<file path="src/rtl/proc_seq_ctrl.sv">
// proc_seq_ctrl: multi-cycle processor sequencer.
// Flow: FETCH -> DECODE -> EXE -> [MEM] -> WB, with a bounded memory
// request/acknowledge handshake, EXE stall, optional MEM bypass, halt and
// a sticky timeout error.
// Optional build macro PROC_SEQ_PERF_EN adds 32-bit cycle, instruction
// and stall counters; without it those ports and registers do not exist.
module proc_seq_ctrl #(
    parameter int WAIT_W   = 4,
    parameter int MAX_WAIT = 10,
    parameter bit SKIP_MEM = 1'b1
) (
    input  logic              CLK,
    input  logic              RST,
    input  logic              NEED_MEM,
    input  logic              IS_STORE,
    input  logic              STALL,
    input  logic              MEM_ACK,
    input  logic              HALT_REQ,
    output logic [2:0]        STATE,
    output logic              MEM_REQ,
    output logic              MEM_WR,
    output logic              INSTR_DONE,
    output logic              ERR,
    output logic [WAIT_W-1:0] WAIT_CNT
`ifdef PROC_SEQ_PERF_EN
    ,
    output logic [31:0]       CYCLE_CNT,
    output logic [31:0]       INSTR_CNT,
    output logic [31:0]       STALL_CNT
`endif
);

    typedef enum logic [2:0] {
        S_IDLE   = 3'd0,
        S_FETCH  = 3'd1,
        S_DECODE = 3'd2,
        S_EXE    = 3'd3,
        S_MEM    = 3'd4,
        S_WB     = 3'd5,
        S_HALT   = 3'd6
    } state_t;

    localparam logic [WAIT_W-1:0] WAIT_LIMIT = WAIT_W'(MAX_WAIT);
    localparam logic [WAIT_W-1:0] WAIT_SAT   = {WAIT_W{1'b1}};

    state_t              state_q, state_d;
    logic [WAIT_W-1:0]   wait_cnt_q, wait_cnt_d;
    logic                need_mem_q, need_mem_d;
    logic                is_store_q, is_store_d;
    logic                err_q, err_d;
    logic                req_pending;

    // A memory request is outstanding in FETCH always, and in MEM only
    // when the instruction latched in EXE actually touches memory.
    always_comb begin
        req_pending = 1'b0;
        if (state_q == S_FETCH) begin
            req_pending = 1'b1;
        end else if (state_q == S_MEM) begin
            req_pending = need_mem_q;
        end
    end

    // Next-state logic: handshake with wait counting and timeout, EXE
    // stall and operand latching, halt decision in WB.
    always_comb begin
        state_d    = state_q;
        wait_cnt_d = wait_cnt_q;
        need_mem_d = need_mem_q;
        is_store_d = is_store_q;
        err_d      = err_q;
        case (state_q)
            S_IDLE: begin
                state_d = S_FETCH;
            end
            S_FETCH, S_MEM: begin
                if (req_pending) begin
                    if (MEM_ACK) begin
                        state_d = (state_q == S_FETCH) ? S_DECODE : S_WB;
                    end else if (wait_cnt_q == WAIT_LIMIT) begin
                        state_d = S_HALT;
                        err_d   = 1'b1;
                    end else if (wait_cnt_q != WAIT_SAT) begin
                        wait_cnt_d = wait_cnt_q + 1'b1;
                    end
                end else begin
                    state_d = S_WB;
                end
            end
            S_DECODE: begin
                state_d = S_EXE;
            end
            S_EXE: begin
                if (!STALL) begin
                    need_mem_d = NEED_MEM;
                    is_store_d = IS_STORE;
                    state_d    = (NEED_MEM || !SKIP_MEM) ? S_MEM : S_WB;
                end
            end
            S_WB: begin
                state_d = HALT_REQ ? S_HALT : S_FETCH;
            end
            S_HALT: begin
                state_d = S_HALT;
            end
            default: begin
                state_d = S_IDLE;
            end
        endcase
        if (state_d != state_q) begin
            wait_cnt_d = '0;
        end
    end

    // Core state register with asynchronous active-low clear.
    always_ff @(posedge CLK or negedge RST) begin
        if (!RST) begin
            state_q    <= S_IDLE;
            wait_cnt_q <= '0;
            need_mem_q <= 1'b0;
            is_store_q <= 1'b0;
            err_q      <= 1'b0;
        end else begin
            state_q    <= state_d;
            wait_cnt_q <= wait_cnt_d;
            need_mem_q <= need_mem_d;
            is_store_q <= is_store_d;
            err_q      <= err_d;
        end
    end

    // Moore outputs decoded from the registered state and latches only.
    always_comb begin
        STATE      = state_q;
        MEM_REQ    = req_pending;
        MEM_WR     = (state_q == S_MEM) && need_mem_q && is_store_q;
        INSTR_DONE = (state_q == S_WB);
        ERR        = err_q;
        WAIT_CNT   = wait_cnt_q;
    end

`ifdef PROC_SEQ_PERF_EN
    logic [31:0] cycle_cnt_q, cycle_cnt_d;
    logic [31:0] instr_cnt_q, instr_cnt_d;
    logic [31:0] stall_cnt_q, stall_cnt_d;

    // Counter increments: active cycles, retired instructions, and cycles
    // lost to an EXE stall or an unacknowledged memory request.
    always_comb begin
        cycle_cnt_d = cycle_cnt_q;
        instr_cnt_d = instr_cnt_q;
        stall_cnt_d = stall_cnt_q;
        if (state_q != S_IDLE && state_q != S_HALT) begin
            cycle_cnt_d = cycle_cnt_q + 32'd1;
        end
        if (state_q == S_WB) begin
            instr_cnt_d = instr_cnt_q + 32'd1;
        end
        if ((state_q == S_EXE && STALL) || (req_pending && !MEM_ACK)) begin
            stall_cnt_d = stall_cnt_q + 32'd1;
        end
    end

    // Performance counter registers, wrapping naturally at 2^32.
    always_ff @(posedge CLK or negedge RST) begin
        if (!RST) begin
            cycle_cnt_q <= '0;
            instr_cnt_q <= '0;
            stall_cnt_q <= '0;
        end else begin
            cycle_cnt_q <= cycle_cnt_d;
            instr_cnt_q <= instr_cnt_d;
            stall_cnt_q <= stall_cnt_d;
        end
    end

    assign CYCLE_CNT = cycle_cnt_q;
    assign INSTR_CNT = instr_cnt_q;
    assign STALL_CNT = stall_cnt_q;
`endif

endmodule

</file>
<file path="config.mk">
export PLATFORM = asap7
export DESIGN_NAME = proc_seq_ctrl
export DESIGN_NICKNAME = d
export VERILOG_FILES = /design/src/rtl/proc_seq_ctrl.sv
export SDC_FILE = /design/constraint.sdc
export NUM_CORES = 1
export LEC_CHECK = 0
export BUFFER_PORTS_ARGS = -buffer_cell BUFx4_ASAP7_75t_R
export CELL_PAD_IN_SITES_DETAIL_PLACEMENT = 0
export CELL_PAD_IN_SITES_GLOBAL_PLACEMENT = 1
export CORE_MARGIN = 2
export CORE_UTILIZATION = 46
export CORNER = TC
export DETAILED_ROUTE_END_ITERATION = 12
export GPL_TIMING_DRIVEN = 0
export HOLD_SLACK_MARGIN = 2.0
export PLACE_DENSITY = 0.89
export SLEW_MARGIN = 20
export SYNTH_ARGS = -nofsm -noshare
export SYNTH_HDL_FRONTEND = slang
export SYNTH_SLANG_ARGS = --single-unit
</file>
<file path="constraint.sdc">
# times in ps, capacitances in fF
create_clock -name CLK -period 370 [get_ports CLK]
set_input_delay 18.5 -clock CLK [delete_from_list [all_inputs] [get_ports CLK]]
set_output_delay 18.5 -clock CLK [all_outputs]
set_load 2 [all_outputs]
</file>
After elaboration in Yosys (flattened, before gate mapping)
Cells that the tools add are included.
{ "word_totals": {"output_inout_bits": 11, "word_cells": 45, "regBits": 10, "in_bits": 7} }
{ "op_classes": {"eq_ne": 11, "mux": 16, "reduce_logical": 10, "add_sub_neg": 1, "n_bitwise": 2} }
{ "ops": {"columns": ["op", "count"], "rows": [
  ["$mux W4", 6],
  ["$mux W3", 6],
  ["$pmux W3 S6", 1],
  ["$eq A3 B3 Y1 const B", 3],
  ["$eq A3 B2 Y1 const B", 2],
  ["$reduce_bool A2 Y1", 3],
  ["$reduce_and A5 Y1", 1],
  ["$add A4 B1 Y4 const B", 1],
  ["$eq A4 B4 Y1 const B", 1],
  ["$ne A2 B1 Y1 const B", 2],
  ["$ne A4 B4 Y1 const B", 1],
  ["$reduce_and A4 Y1", 1],
  ["$eq A3 B1 Y1 const B", 1],
  ["$logic_not A3 Y1", 1],
  ["$mux W1", 3],
  ["$ne A3 B3 Y1", 1],
  ["$logic_and A1 B1 Y1", 2],
  ["$not A1 Y1", 2],
  ["$reduce_and A2 Y1", 1],
  ["$reduce_or A2 Y1", 1]
]} }

Longest topological paths before layout
Gate-level depths: netlist of run 1.
{ "depth": {"ltp_word": 8, "ltp_mapped": 7, "mapped_depth_nobuf": 5} }

Worst setup path after synthesis of run 1
No wires, ideal clock.
{ "synth_path": {"path_kind": "reg-to-reg", "startpoint": "reg state_q[0] (netlist: STATE[0])", "endpoint": "reg wait_cnt_q[1] (netlist: WAIT_CNT[1])", "stages_incl_launch_ff": 8, "n_path_buf": 2, "period_less_slack_ps": 244.7, "arrival_ps": 222.9, "setup_ps": 21.8, "required_time_ps": 348.2, "setup_slack_ps": 125.3, "path_cell_list": "DFFASRHQNx1 -> BUFx12f -> INVx8 -> OR3x1 -> BUFx6f -> AO21x2 -> OAI21x1 -> AND4x2"} }
{ "synth_between": {"elab_chain_len": 8, "word_cells_on_any_way": 24, "classes_between": "9 x eq/ne; 9 x mux; 6 x reduce/logical"} }
{ "synth_rtl": {"columns": ["item", "line_no", "text"], "rows": [
  ["start, declared", "46", "state_t state_q, state_d;"],
  ["start signal, assigned", "124", "state_q <= state_d;"],
  ["$eq A3 B1 Y1 / $eq A3 B3 Y1 (equally long branches)", null, null],
  ["$mux W3 / $mux W1 (equally long branches)", "79, 59", null],
  ["$mux W3 / $mux W1 (equally long branches)", "78, 57", null],
  ["$mux W3", "77", "if (req_pending) begin"],
  ["$pmux W3 S6", "72", "case (state_q)"],
  ["$ne A3 B3 Y1", "110", "if (state_d != state_q) begin"],
  ["$ne A2 B1 Y1 (no source line) / $reduce_bool A2 Y1 (equally long branches)", null, null],
  ["$reduce_and A5 Y1 (no source line)", null, null],
  ["end signal, assigned", "125", "wait_cnt_q <= wait_cnt_d;"],
  ["end, declared", "47", "logic [WAIT_W-1:0] wait_cnt_q, wait_cnt_d;"]
]} }
Parallel ways exist; a longest one is shown, timed or not.
A chain may end at the register's enable or synchronous reset.

Worst setup path after layout of run 1
{ "layout_path": {"startpoint": "reg state_q[0] (netlist: STATE[0])", "endpoint": "out MEM_REQ"} }
{ "layout_between": {"elab_chain_len": 3, "word_cells_on_any_way": 4, "classes_between": "2 x eq/ne; 2 x mux"} }
{ "layout_rtl": {"columns": ["item", "line_no", "text"], "rows": [
  ["$eq A3 B3 Y1", "59", "end else if (state_q == S_MEM) begin"],
  ["$mux W1", "59", null],
  ["$mux W1 *", "57", "if (state_q == S_FETCH) begin"],
  ["end, declared", "20", "output logic MEM_REQ,"]
]} }
Mark *: on every way between the ends. The rest lies on a longest branch, timed or not.

==> key figures, run 1 <==
Worst setup path
  – Register-to-register setup slack: between 100 and 150 ps
  – Worst r2r dst: WAIT_CNT[1]
  – CP Data Arrival Time: between 200 and 250 ps
  – CP Data Required Time: about 350 ps
  – Kind of critical path: register to output pin
  – CP Max Fanout: 8
  – Worst r2r src: STATE[0]
  – CP Capture Type: output pin
  – Critical path launch point type: register
  – Reg2reg path depth: 7

Drt
  – Residual DRC: 0
  – Antenna-violating nets left: 0
  – DR iter-0 viols: 16
  – Number of vias per cell: 5.51
  – WL/cell: 1.47 µm
  – Via count: just over 800
  – DRT Pass-1 Iters: 3
  – WL final: about 220 µm

Global route
  – GR Util All Layers: roughly 3.6%
  – Largest net degree at the start of global routing: 11
  – Global-route wire length before repair: between 300 and 400 µm
  – Vias in the first global route: between 700 and 800
  – Total gr overflow: 0

Yosys
  – Dominant cell type by area after synthesis: DFFASRHQNx1
  – Syn_area_per_cell: 0.140 µm²
  – Synth Warn #: 1
  – Post-synthesis cell type count: 31
  – Post-Syn Area: about 11 µm²
  – Syn Inst Count: roughly 80
  – Share of the synthesized area in the top cell type: roughly a third
  – Sequential share of the synthesized area: around a third
  – Ys async rst share: 100%
  – FF+latch count, synth: 10
  – Largest cells by area after synthesis: DFFASRHQNx1 33%, AOI21x1 6.2%, NAND2x1 6.2%
  – Main synth FF type: DFFASRHQNx1

Place
  – Number of port buffers: 17
  – Post-DP HPWL: 178 µm
  – Placed Cells: 141
  – GPL Wtd Cong: 0.497
  – Area after DPL: 14.4 µm²

Pwr
  – VDD IR max: 8840 µV
  – Static Leak: about 12 nW
  – PD cells: roughly 16000 nW/µm²
  – Clock network power share: between 10% and 20%
  – Switching part of the total: 44.4%
  – Combinational cell fraction of total power: 67.5%
  – Switching Power: approximately 0.00010 W
  – Overall power: 0.000235 W
  – Seq pwr share: between 20 and 25%
  – Pint: about 0.00013 W

Hold path
  – Hold_sp: IS_STORE
  – Hold endpoint: is_store_q
  – Worst hold path class: primary input to register
  – Min-Delay Path Depth: 2

Final layout
  – Fin nets: roughly 120
  – Ant diodes: 0
  – Fraction of layout cells with a size suffix above 1: between 30% and 40%
  – Fill count: approximately 140
  – Post-route insts no fill: about 150
  – Design area: roughly 15 µm²
  – Area grow syn2layout: 32.3%

Timing
  – Achievable frequency: 3870 MHz
  – Min cycle time layout: 258 ps
  – Final setup TNS: 0 ps
  – Worst hold slack: 6.80 ps
  – Final period utilization: around 70%
  – Worst-margin pin slew: about 64 ps
  – RSZ-0062 raised after global routing: no
  – Setup Skew: around 2.3 ps
  – Slew Limit Fails: 0
  – Max-slew headroom: approximately four fifths
  – Final Hold Fails: 0
  – Setup-failing EPs final: 0

Floorplan
  – Die ar.: roughly 80 µm²
  – Die X: between 8 and 9 µm
  – # IOs: 18
  – Effective utilization at floorplan: approximately half
  – Overall die height: around 9 µm
  – Core area: roughly 22 µm²
  – # rows: 17

Clock tree
  – Reg clk slew, reported paths: about 21 ps
  – Max clock buf depth: 2
  – CTS Hold Bufs: 2
  – Worst-skew pair later-pin latency: between 30 and 40 ps
  – Setup Fix Bufs, Post-CTS: 0
  – TritonCTS Sinks: 10
  – CTS H-Tree Depth: 1
  – Root Driver: BUFx2
  – Post_cts resized: 0
  – Inserted Clock Buffers: 3
  – CTS tree: built

Outcome
  – Status: complete, no violations

Job
  – Max-cap viol count: 0
[metal layers]
layer / track usage (%) / vias to the layer above / routed length, µm
M7: 0 / - / 0
M6: 0 / 0 / 0
M5: 0.890 / 0 / 7
M4: 1.65 / 12 / 20
M3: 7.04 / 39 / 106
M2: 7.68 / 429 / 81
M1: - / 330 / -
[metrics by stage]
step,utilization (%),worst slack [ps]
4_1_cts,67.2,112
6_report,67.2,112
3_3_place_gp,64.8,119
2_1_floorplan,-,125
3_5_place_dp,64.8,118
5_1_grt,67.2,103
[worst max-delay path, cell delays in order (launching register included)]
cell and delay (ps):
DFFASRHQNx1 68, BUFx12f 26, INVx8 8, OR3x1 29, BUFx6f 22, AOI21x1 14
BUFx4 29
[layout by cell type (no fill, tap or decap), types with 2 or more instances in the layout]
cell	n
TIEHIx1	10
INVx1	9
AND2x2	3
BUFx6f	2
OA21x2	3
OA211x2	3
NOR3x1	3
OAI21x1	3
AO21x1	3
BUFx4	17
OR3x1	5
BUFx2	5
DFFASRHQNx1	10
AND3x1	3
NAND3x1	2
NAND2x1	8
BUFx3	2
AOI21x1	6
[layout make-up]
type / count / area (µm²) / share of cell area (%)
Buffer: 5 / 0.729 / 4.86
Sequential cell: 10 / 3.79 / 25.3
Clock buffer: 4 / 0.394 / 2.63
Tap cell: 34 / 0.991 / 6.61
Tie cell: 10 / 0.437 / 2.92
Inverter: 11 / 0.627 / 4.18
Timing Repair Buffer: 19 / 1.88 / 12.5
Multi-Input combinational cell: 54 / 6.14 / 41.0
[flip-flops by register name, summed over array words and instances (netlist names)]
register,cells
STATE,3
is_store_q,1
WAIT_CNT,4
ERR,1
need_mem_q,1
[power by group through the flow]
stage               Clock [W]  Sequential, W  Combinational (W)
CTS                 0.0000292      0.0000472           0.000160
global placement            0      0.0000479           0.000158
detailed placement          0      0.0000479           0.000159
floorplan                   0      0.0000471           0.000128
global route        0.0000311      0.0000479           0.000165
finish              0.0000291      0.0000471           0.000158
[how the worst max path moves through the flow]
stage                     slack [ps]      from     endpoint
after floorplan                  125  STATE[0]  WAIT_CNT[1]
after global placement           119  STATE[0]  WAIT_CNT[1]
after detailed placement         118  STATE[0]  WAIT_CNT[1]
after CTS                        112  STATE[0]       MEM_WR
after global routing             103  STATE[0]      MEM_REQ
final                            112  STATE[0]      MEM_REQ
[cell usage after synthesis (all sizes together) (4+ instances only)]
master	instances
INV	11
DFFASRHQN	10
NAND2	8
AOI21	6
BUF	5
OR3	5
AO21	4
[cell families (layout without fill, tap and decap cells)]
| group | Yosys count | after routing | synth area share [%] |
|---|---|---|---|
| flip-flops | 10 | 10 | 33.5 |
| AO/OA/AOI/OAI | 24 | 24 | 26.4 |
| AND/OR/NAND/NOR | 29 | 29 | 26.3 |
| other | 1 | 10 | 0.386 |
| buffers and inverters | 16 | 39 | 12.0 |
| XOR/XNOR | 1 | 1 | 1.54 |
Power figures use the tool's default switching activity.
==> run 2, diff against run 1 <==
- CORE_UTILIZATION: 46 -> 39
- PLACE_DENSITY: 0.89 -> 0.81
- clock period: 370 -> 210 ps (I/O delays scaled with it)
==> run 2 against run 1 <==
Against the previous run: clock power up 13%; critical path depth up 1; routed wire length up 15%; via count up 13%; combinational power up 130%; sequential cell count unchanged; the run now ends with setup timing unresolved; clock skew up 0.11 ps.
==> key figures, run 2 (same netlist as run 1, synthesis figures left out) <==
Outcome
  – Status: finished, violations left
  – Violated checks: setup timing

Worst setup path
  – Kind of critical path: register to register
  – Crit path cell chain: BUFx12, INVx8, OR3x1, BUFx6f, AO21x2, OAI21x1, AND4x2
  – CP Capture Type: register
  – CP Data Required Time: ~230 ps
  – Crit path from: STATE[0]
  – Register-to-register setup slack: -40 ps
  – CP Max Fanout: 7
  – CP Data Arrival Time: around 270 ps
  – Slowest CP cell: DFFASRHQNx1
  – Critical path's top delay family: simple AND/OR/NAND/NOR gates
  – Buffers and inverters on the worst path: 3
  – Worst path max stage delay: roughly 60 ps
  – Worst r2r src: STATE[0]
  – Worst r2r dst: WAIT_CNT[1]
  – Critical path launch point type: register
  – Reg2reg path depth: 7

Clock tree
  – CTS H-Tree Depth: 1
  – Inserted Clock Buffers: 3
  – Reg clk slew, reported paths: between 15 and 20 ps
  – TritonCTS Sinks: 10
  – Max clock buf depth: 2
  – CTS tree: built
  – Root Driver: BUFx2
  – Worst-skew pair later-pin latency: between 30 and 40 ps

Floorplan
  – Die X: ~9.4 µm
  – # rows: 19
  – Effective utilization at floorplan: a little over two fifths
  – # IOs: 18
  – Core area: roughly 27 µm²
  – Overall die height: around 9.4 µm
  – Die ar.: 88.2 µm²

Drt
  – Residual DRC: 0
  – Antenna-violating nets left: 0
  – WL/cell: approximately 1.5 µm
  – M4 WL post-DR: about 23 µm
  – Routed wl M3: about 120 µm
  – WL M2: about 95 µm
  – Via count: 917
  – Number of vias per cell: ~5.4
  – DRT Pass-1 Iters: 2
  – WL final: approximately 250 µm
  – DR iter-0 viols: 16

Final layout
  – Fraction of layout cells with a size suffix above 1: roughly half
  – Most frequent cells in the layout: 16 x BUFx3, 14 x BUFx4, 10 x DFFASRHQNx1, 10 x TIEHIx1
  – Commonest non-fill, non-tap cell in the layout: BUFx3
  – Fill count: 156
  – Ant diodes: 0
  – Max reg flops: 4
  – Fin nets: between 100 and 150
  – Final core utilization: about 63%
  – Design area: ~17 µm²
  – Area grow syn2layout: 49.9%

Global route
  – Largest net degree at the start of global routing: 11
  – Most Crowded Layer GR: M2
  – Global-route wire length before repair: 402 µm
  – Grt M4 use: between 1 and 1.5%
  – Total gr overflow: 0
  – M2 Use GR: approximately 7.5%
  – Grt M3 use: ~6.3%
  – GR Util All Layers: 3.52%
  – Vias in the first global route: 839

Timing
  – Min cycle time layout: 250 ps
  – Final Hold Fails: 0
  – Final period utilization: 119%
  – Setup-failing EPs final: 13
  – Achievable frequency: roughly 4000 MHz
  – Worst hold slack: between 4 and 5 ps
  – Max-slew headroom: a little over four fifths
  – RSZ-0062 raised after global routing: yes
  – Worst-margin pin slew: a little under 50 ps
  – Final setup TNS: -346 ps
  – Final worst setup slack: -39.9 ps
  – Setup Skew: around 2.4 ps
  – Slew Limit Fails: 0

Pwr
  – PD cells: about 28000 nW/µm²
  – VDD IR max: 11500 µV
  – Static Leak: 15.3 nW

Place
  – Post-DP HPWL: about 190 µm
  – GPL Wtd Cong: just over 0.5
  – Number of port buffers: 17
  – Area after DPL: 14.5 µm²

Hold path
  – Worst hold path class: primary input to async pin

Job
  – Max-cap viol count: 0
-- run 2: how the worst max path moves through the flow --
stage,endpoint,slack (ps),cells after the start
floorplan,WAIT_CNT[1],-32,7
global placement,WAIT_CNT[1],-40,7
detailed placement,WAIT_CNT[1],-41,7
CTS,WAIT_CNT[1],-38,7
global route,WAIT_CNT[1],-47,7
finish,WAIT_CNT[1],-40,7
-- run 2: through the flow --
step,worst slack (ps),cells,total power (W)
2_1_floorplan,-32.1,90,0.000307
4_1_cts,-38.5,160,0.000426
6_report,-39.9,170,0.000475
3_5_place_dp,-41.1,145,0.000362
5_1_grt,-46.6,170,0.000494
3_3_place_gp,-40.0,145,0.000362
-- run 2: layer usage --
layer,vias up,share of wire [%]
M1,369,-
M2,494,38
M3,43,47
M4,11,9.2
M5,0,4.8
M6,0,0
M7,-,0
-- run 2: repair_timing --
action	in CTS	in global routing
hold buffers	5	0
pin swaps	10	8
setup endpoints to repair	12	13
setup buffers	7	9
endpoints found under the hold margin	13	0
gates resized for setup	6	8
cloned	0	1
-- run 2: tightest hold or removal path: cells and delay by family --
family                 cells  cell delay, ps
buffers and inverters      3              66
-- run 2: cell type report --
class                           instances  area (µm²)  area share [%]
Tie cell                               10       0.437            2.58
Timing Repair Buffer                   39        3.78            22.2
Clock buffer                            3       0.219            1.29
Buffer                                  5       0.758            4.46
Inverter                               11       0.671            3.95
Tap cell                               38        1.11            6.52
Sequential cell                        10        3.79            22.3
Multi-Input combinational cell         54        6.23            36.7
-- run 2: where the power goes --
part	internal, W	switching, W	leakage [nW]	total [W]
Clock	0.0000147	0.0000182	0.205	0.0000329
Sequential	0.0000704	0.0000121	1.68	0.0000825
Combinational	0.000187	0.000172	13.4	0.000359
Total	0.000272	0.000202	15.3	0.000475
